## config.mk

```make
export PLATFORM = asap7
export DESIGN_NAME = uart_tx
export DESIGN_NICKNAME = d
export VERILOG_FILES = /design/src/rtl/uart_pkg.sv /design/src/rtl/uart_bit_timer.sv /design/src/rtl/uart_tx.sv
export SDC_FILE = /design/constraint.sdc
export NUM_CORES = 1
export LEC_CHECK = 0
export BUFFER_PORTS_ARGS = -buffer_cell BUFx2_ASAP7_75t_R
export CAP_MARGIN = 20
export CORE_MARGIN = 3
export CORE_UTILIZATION = 45
export CORNER = BC
export DETAILED_ROUTE_END_ITERATION = 12
export GPL_ROUTABILITY_DRIVEN = 0
export GPL_TIMING_DRIVEN = 1
export PLACE_DENSITY_LB_ADDON = 0.12
export RECOVER_POWER = 50
export SLEW_MARGIN = 10
export SYNTH_ARGS = -nofsm -noshare
export SYNTH_HDL_FRONTEND = slang
export SYNTH_SLANG_ARGS = --single-unit
```

## constraint.sdc

```tcl
# times in ps, capacitances in fF
create_clock -name clk -period 220 [get_ports clk]
set_input_delay 44 -clock clk [delete_from_list [all_inputs] [get_ports clk]]
set_output_delay 44 -clock clk [all_outputs]
set_load 1 [all_outputs]
```

## src/rtl/uart_pkg.sv

```systemverilog
// Shared UART definitions: FSM state encoding, default bit period and idle line level.
// Defining UART_TX_PARITY_EN adds the PARITY state and widens the encoding to 3 bits.
package uart_pkg;

`ifdef UART_TX_PARITY_EN
    typedef enum logic [2:0] {
        IDLE   = 3'd0,
        START  = 3'd1,
        DATA   = 3'd2,
        STOP   = 3'd3,
        PARITY = 3'd4
    } uart_state_t;
`else
    typedef enum logic [1:0] {
        IDLE  = 2'd0,
        START = 2'd1,
        DATA  = 2'd2,
        STOP  = 2'd3
    } uart_state_t;
`endif

    localparam int   CLKS_PER_BIT_DEFAULT = 16;
    localparam logic LINE_IDLE            = 1'b1;

endpackage

```

## src/rtl/uart_bit_timer.sv

```systemverilog
// Bit-period counter shared by the UART transmitter and receiver.
// Counts 0..CLKS_PER_BIT-1, flags the last clock with bit_end, and clears on request.
module uart_bit_timer
    import uart_pkg::*;
#(
    parameter int CLKS_PER_BIT  = CLKS_PER_BIT_DEFAULT,
    parameter int CLK_CNT_WIDTH = $clog2(CLKS_PER_BIT)
) (
    input  logic clk,
    input  logic rst,
    input  logic clr,
    output logic bit_end
);

    localparam logic [CLK_CNT_WIDTH-1:0] CNT_LAST = CLK_CNT_WIDTH'(CLKS_PER_BIT - 1);

    logic [CLK_CNT_WIDTH-1:0] clk_cnt;

    assign bit_end = (clk_cnt == CNT_LAST);

    always_ff @(posedge clk or negedge rst) begin
        if (!rst) begin
            clk_cnt <= '0;
        end else if (clr || bit_end) begin
            clk_cnt <= '0;
        end else begin
            clk_cnt <= clk_cnt + CLK_CNT_WIDTH'(1);
        end
    end

endmodule

```

## src/rtl/uart_tx.sv

```systemverilog
// UART transmitter: valid/ready byte in, 8N1 frame out on tx, LSB first.
// Defining UART_TX_PARITY_EN inserts an even-parity bit between the data and stop bits.
module uart_tx
    import uart_pkg::*;
#(
    parameter int DATA_LENGTH       = 8,
    parameter int DATA_LENGTH_WIDTH = $clog2(DATA_LENGTH),
    parameter int CLKS_PER_BIT      = CLKS_PER_BIT_DEFAULT,
    parameter int CLK_CNT_WIDTH     = $clog2(CLKS_PER_BIT)
) (
    input  logic                   clk,
    input  logic                   rst,
    input  logic [DATA_LENGTH-1:0] tx_data,
    input  logic                   tx_valid,
    output logic                   tx_ready,
    output logic                   tx,
    output logic                   tx_busy,
    output logic                   tx_done
);

    localparam logic [DATA_LENGTH_WIDTH-1:0] LAST_BIT = DATA_LENGTH_WIDTH'(DATA_LENGTH - 1);

    uart_state_t                  state, state_nx;
    logic [DATA_LENGTH-1:0]       shift, shift_nx;
    logic [DATA_LENGTH_WIDTH-1:0] bit_cnt, bit_cnt_nx;
    logic                         tx_nx;
    logic                         done_nx;
    logic                         bit_end;
    logic                         timer_clr;
`ifdef UART_TX_PARITY_EN
    logic                         par, par_nx;
`endif

    // Counter restarts on every state change so each state starts a fresh bit period.
    assign timer_clr = (state == IDLE) || (state_nx != state);

    uart_bit_timer #(
        .CLKS_PER_BIT (CLKS_PER_BIT),
        .CLK_CNT_WIDTH(CLK_CNT_WIDTH)
    ) u_bit_timer (
        .clk    (clk),
        .rst    (rst),
        .clr    (timer_clr),
        .bit_end(bit_end)
    );

    always_comb begin
        state_nx   = state;
        shift_nx   = shift;
        bit_cnt_nx = bit_cnt;
        tx_nx      = tx;
        done_nx    = 1'b0;
`ifdef UART_TX_PARITY_EN
        par_nx     = par;
`endif
        case (state)
            IDLE: begin
                tx_nx = LINE_IDLE;
                if (tx_valid && tx_ready) begin
                    state_nx   = START;
                    shift_nx   = tx_data;
                    bit_cnt_nx = '0;
                    tx_nx      = 1'b0;
`ifdef UART_TX_PARITY_EN
                    par_nx     = ^tx_data;
`endif
                end
            end
            START: begin
                if (bit_end) begin
                    state_nx = DATA;
                    tx_nx    = shift[0];
                end
            end
            DATA: begin
                if (bit_end) begin
                    shift_nx = shift >> 1;
                    if (bit_cnt == LAST_BIT) begin
                        bit_cnt_nx = '0;
`ifdef UART_TX_PARITY_EN
                        state_nx   = PARITY;
                        tx_nx      = par;
`else
                        state_nx   = STOP;
                        tx_nx      = LINE_IDLE;
`endif
                    end else begin
                        bit_cnt_nx = bit_cnt + DATA_LENGTH_WIDTH'(1);
                        tx_nx      = shift_nx[0];
                    end
                end
            end
`ifdef UART_TX_PARITY_EN
            PARITY: begin
                if (bit_end) begin
                    state_nx = STOP;
                    tx_nx    = LINE_IDLE;
                end
            end
`endif
            STOP: begin
                tx_nx = LINE_IDLE;
                if (bit_end) begin
                    state_nx = IDLE;
                    done_nx  = 1'b1;
                end
            end
            default: begin
                state_nx = IDLE;
                tx_nx    = LINE_IDLE;
            end
        endcase
    end

    // All outputs come straight from flops so the line never glitches.
    always_ff @(posedge clk or negedge rst) begin
        if (!rst) begin
            state    <= IDLE;
            shift    <= '0;
            bit_cnt  <= '0;
            tx       <= LINE_IDLE;
            tx_ready <= 1'b1;
            tx_busy  <= 1'b0;
            tx_done  <= 1'b0;
`ifdef UART_TX_PARITY_EN
            par      <= 1'b0;
`endif
        end else begin
            state    <= state_nx;
            shift    <= shift_nx;
            bit_cnt  <= bit_cnt_nx;
            tx       <= tx_nx;
            tx_ready <= (state_nx == IDLE);
            tx_busy  <= (state_nx != IDLE);
            tx_done  <= done_nx;
`ifdef UART_TX_PARITY_EN
            par      <= par_nx;
`endif
        end
    end

endmodule

```

==> results by group <==
Outcome
  • Status: finished clean

Global routing
  • Largest net degree at the start of global routing: 22
  • Vias in the first global route: 946
  • First-pass GRT wire length: 433 µm
  • GR Overflow Total: 0
  • Tot GR Track Use: 0.0242

STA
  • Fin crit share: 0.930
  • F_max: 4890 MHz
  • Worst hold slack: 14.3 ps
  • Final hold violations: 0
  • Worst-margin pin slew: 75.8 ps
  • Final setup vio count: 0
  • Setup WS post-layout: 15.3 ps
  • Setup TNS: 0 ps
  • Clk_skew: 2.72 ps
  • Worst slew margin: 0.763
  • Unrepaired setup endpoints after global routing: false
  • Fin crit period: 205 ps
  • Slew Viols, Final: 0

Finish
  • Final core occ: 0.593
  • Final nets: 149
  • Multi-input logic area: 5.93 µm²
  • Fill count: 151
  • Fraction of layout cells with a size suffix above 1: 0.285
  • Area Growth Syn to Fin: 22.1%
  • # diodes: 0
  • FF/Latch Area: 7.96 µm²

Synth
  • Syn avg cell area: 0.152 µm²
  • Largest area contributor in the netlist: DFFASRHQNx1
  • Synth top cells by count: DFFASRHQNx1 (21), INVx1 (18), NOR2x1 (9), AO221x1 (7)
  • Number of library cell types mapped by synthesis: 24
  • Synthesized area: 15.0 µm²
  • FF+latch count, synth: 21
  • Sequential share of the synthesized area: 0.530
  • YS warnings: 1
  • Count leader, synth: DFFASRHQNx1
  • Most used DFF post-synth: DFFASRHQNx1
  • Top cells by area, synth: DFFASRHQNx1 (53%), AO221x1 (6.8%), INVx1 (5.2%)
  • Fraction of registers with async set/reset: 1.00
  • Syn Inst Count: 99
  • Top-area cell type share of the netlist area: 0.530

Setup path
  • Slowest cell on crit path: DFFASRHQNx1
  • WS Path Type: flop to flop
  • Startpoint type of the worst setup path: flop
  • Critical-path cell list: OR4x2 -> OR3x2 -> AND2x2 -> AO221x1
  • WP buf/inv: 0
  • CP max FO: 13
  • Slowest stage delay, CP: 55 ps
  • Worst Setup End Kind: flop
  • Req. time, crit path: 251 ps
  • Delay-heaviest family, CP: simple AND/OR/NAND/NOR gates
  • WP data arrival: 236 ps

Die
  • Starting density of the core: 0.486
  • # rows: 20
  • Die Ht: 11.8 µm
  • Die area: 139 µm²
  • Die Wd: 11.8 µm
  • Core Box Area: 30.9 µm²
  • Boundary Pins: 15

Clock tree
  • Clock latency on the worst-skew pair: 34 ps
  • Root buf cell: BUFx2
  • Max clock buf depth: 2
  • CTS Hold Bufs: 0
  • Postcts setup bufs: 0
  • Num CTS Buffers: 3
  • H-tree depth: 1
  • CTS tree: built
  • Clock transition at the registers of the reported paths: 26 ps
  • CTS Sinks: 21
  • Post-cts repair resize count: 0

Run
  • Max Cap Violations: 0

Pwr
  • Worst VDD drop: 0.0122 V
  • Tot Pwr: 550 µW
  • Leak: 0.00808 µW
  • Pwr Density: 30000 nW/µm²

Detailed routing
  • 1st-iter DRT viols: 32
  • Via density per instance: 5.68
  • DRC: 0
  • Routed len/inst: 1.53 µm
  • Routed wire length: 270 µm
  • Antenna-violating nets left: 0
  • Detailed Routing Iterations Pass 1: 2
  • Total number of vias: 1005

Min path
  • Min-Delay Path Class: input port to async pin

Place
  • Hpwl dp: 208 µm
  • Port buffer count: 14
  • Dpl ws: 21.2 ps
## sequential cells by signal, summed over array words and instances (netlist names)
name / flops
shift: 8
u_bit_timer.clk_cnt: 4
bit_cnt: 3
state: 2
tx: 1
tx_busy: 1
tx_done: 1
tx_ready: 1
## cell type report
| type | count | area share |
|---|---|---|
| repair buffers | 17 | 0.0700 |
| multi-input cells | 56 | 0.324 |
| inverters | 18 | 0.0429 |
| tie cells | 21 | 0.0501 |
| clock buffers | 4 | 0.0159 |
| flip-flops and latches | 21 | 0.434 |
| well taps | 40 | 0.0636 |
## through the flow
| step | cells | cell area, µm² |
|---|---|---|
| after floorplan | 119 | 15.9 |
| after global placement | 173 | 18.1 |
| after detailed placement | 173 | 18.1 |
| after CTS | 177 | 18.3 |
| after global routing | 177 | 18.3 |
| final | 177 | 18.3 |
## final timing paths
check / to / slack (ps) / depth (start not counted) / startpoint
worst max-delay path: shift[6]$_DFFE_PN0P_ / 15 / 4 / u_bit_timer.clk_cnt[1]$_DFF_PN0_
worst min-delay path: state[1]$_DFF_PN0_ / 14 / 1 / rst
worst max register to register: shift[6]$_DFFE_PN0P_ / 15 / 4 / u_bit_timer.clk_cnt[1]$_DFF_PN0_
worst min register to register: u_bit_timer.clk_cnt[3]$_DFF_PN0_ / 50 / 2 / u_bit_timer.clk_cnt[3]$_DFF_PN0_
max in group asynchronous: tx_ready$_DFF_PN1_ / 172 / 1 / rst
min in group clk: shift[7]$_DFFE_PN0P_ / 22 / 2 / tx_data[7]
## placed cells by master, fill, tap and decap left out
| master | n |
|---|---|
| BUFx2 | 18 |
| NAND2x1 | 5 |
| OR3x2 | 1 |
| XOR2x2 | 2 |
| TIEHIx1 | 21 |
| AO32x1 | 2 |
| OAI21x1 | 2 |
| AO21x1 | 5 |
| OA21x2 | 2 |
| BUFx3 | 3 |
| XNOR2x2 | 1 |
| AO21x2 | 1 |
| OR3x4 | 2 |
| AND4x1 | 2 |
| AND2x2 | 4 |
| OR2x4 | 1 |
| AO221x1 | 7 |
| NOR2x1 | 9 |
| OR3x1 | 2 |
| OR2x2 | 1 |
| AND3x1 | 4 |
| OR4x2 | 3 |
| DFFASRHQNx1 | 21 |
| INVx1 | 18 |
## power by group
part | internal (µW) | leakage [µW] | switching, µW | total [µW]
combinational | 125 | 0.00556 | 100 | 225
clock | 24.4 | 0.000174 | 42.6 | 67.0
sequential | 211 | 0.00234 | 47.0 | 258
## logic make-up after synthesis
kind of cell	count (synthesis)	share of synthesized area
AND/OR/NAND/NOR	34	0.215
flip-flops	21	0.530
buffers and inverters	21	0.0718
AO/OA/AOI/OAI	19	0.149
XOR/XNOR	3	0.0320
other	1	0.00291
## layer usage
metal  global-route usage  share of wire  wire (µm)
M2                 0.0549           0.40        109
M3                 0.0368           0.40        109
M4                 0.0113          0.093         25
M5                 0.0177          0.093         25
M6                      0              0          0
M7                      0              0          0
(Power assumes the default switching activity.)
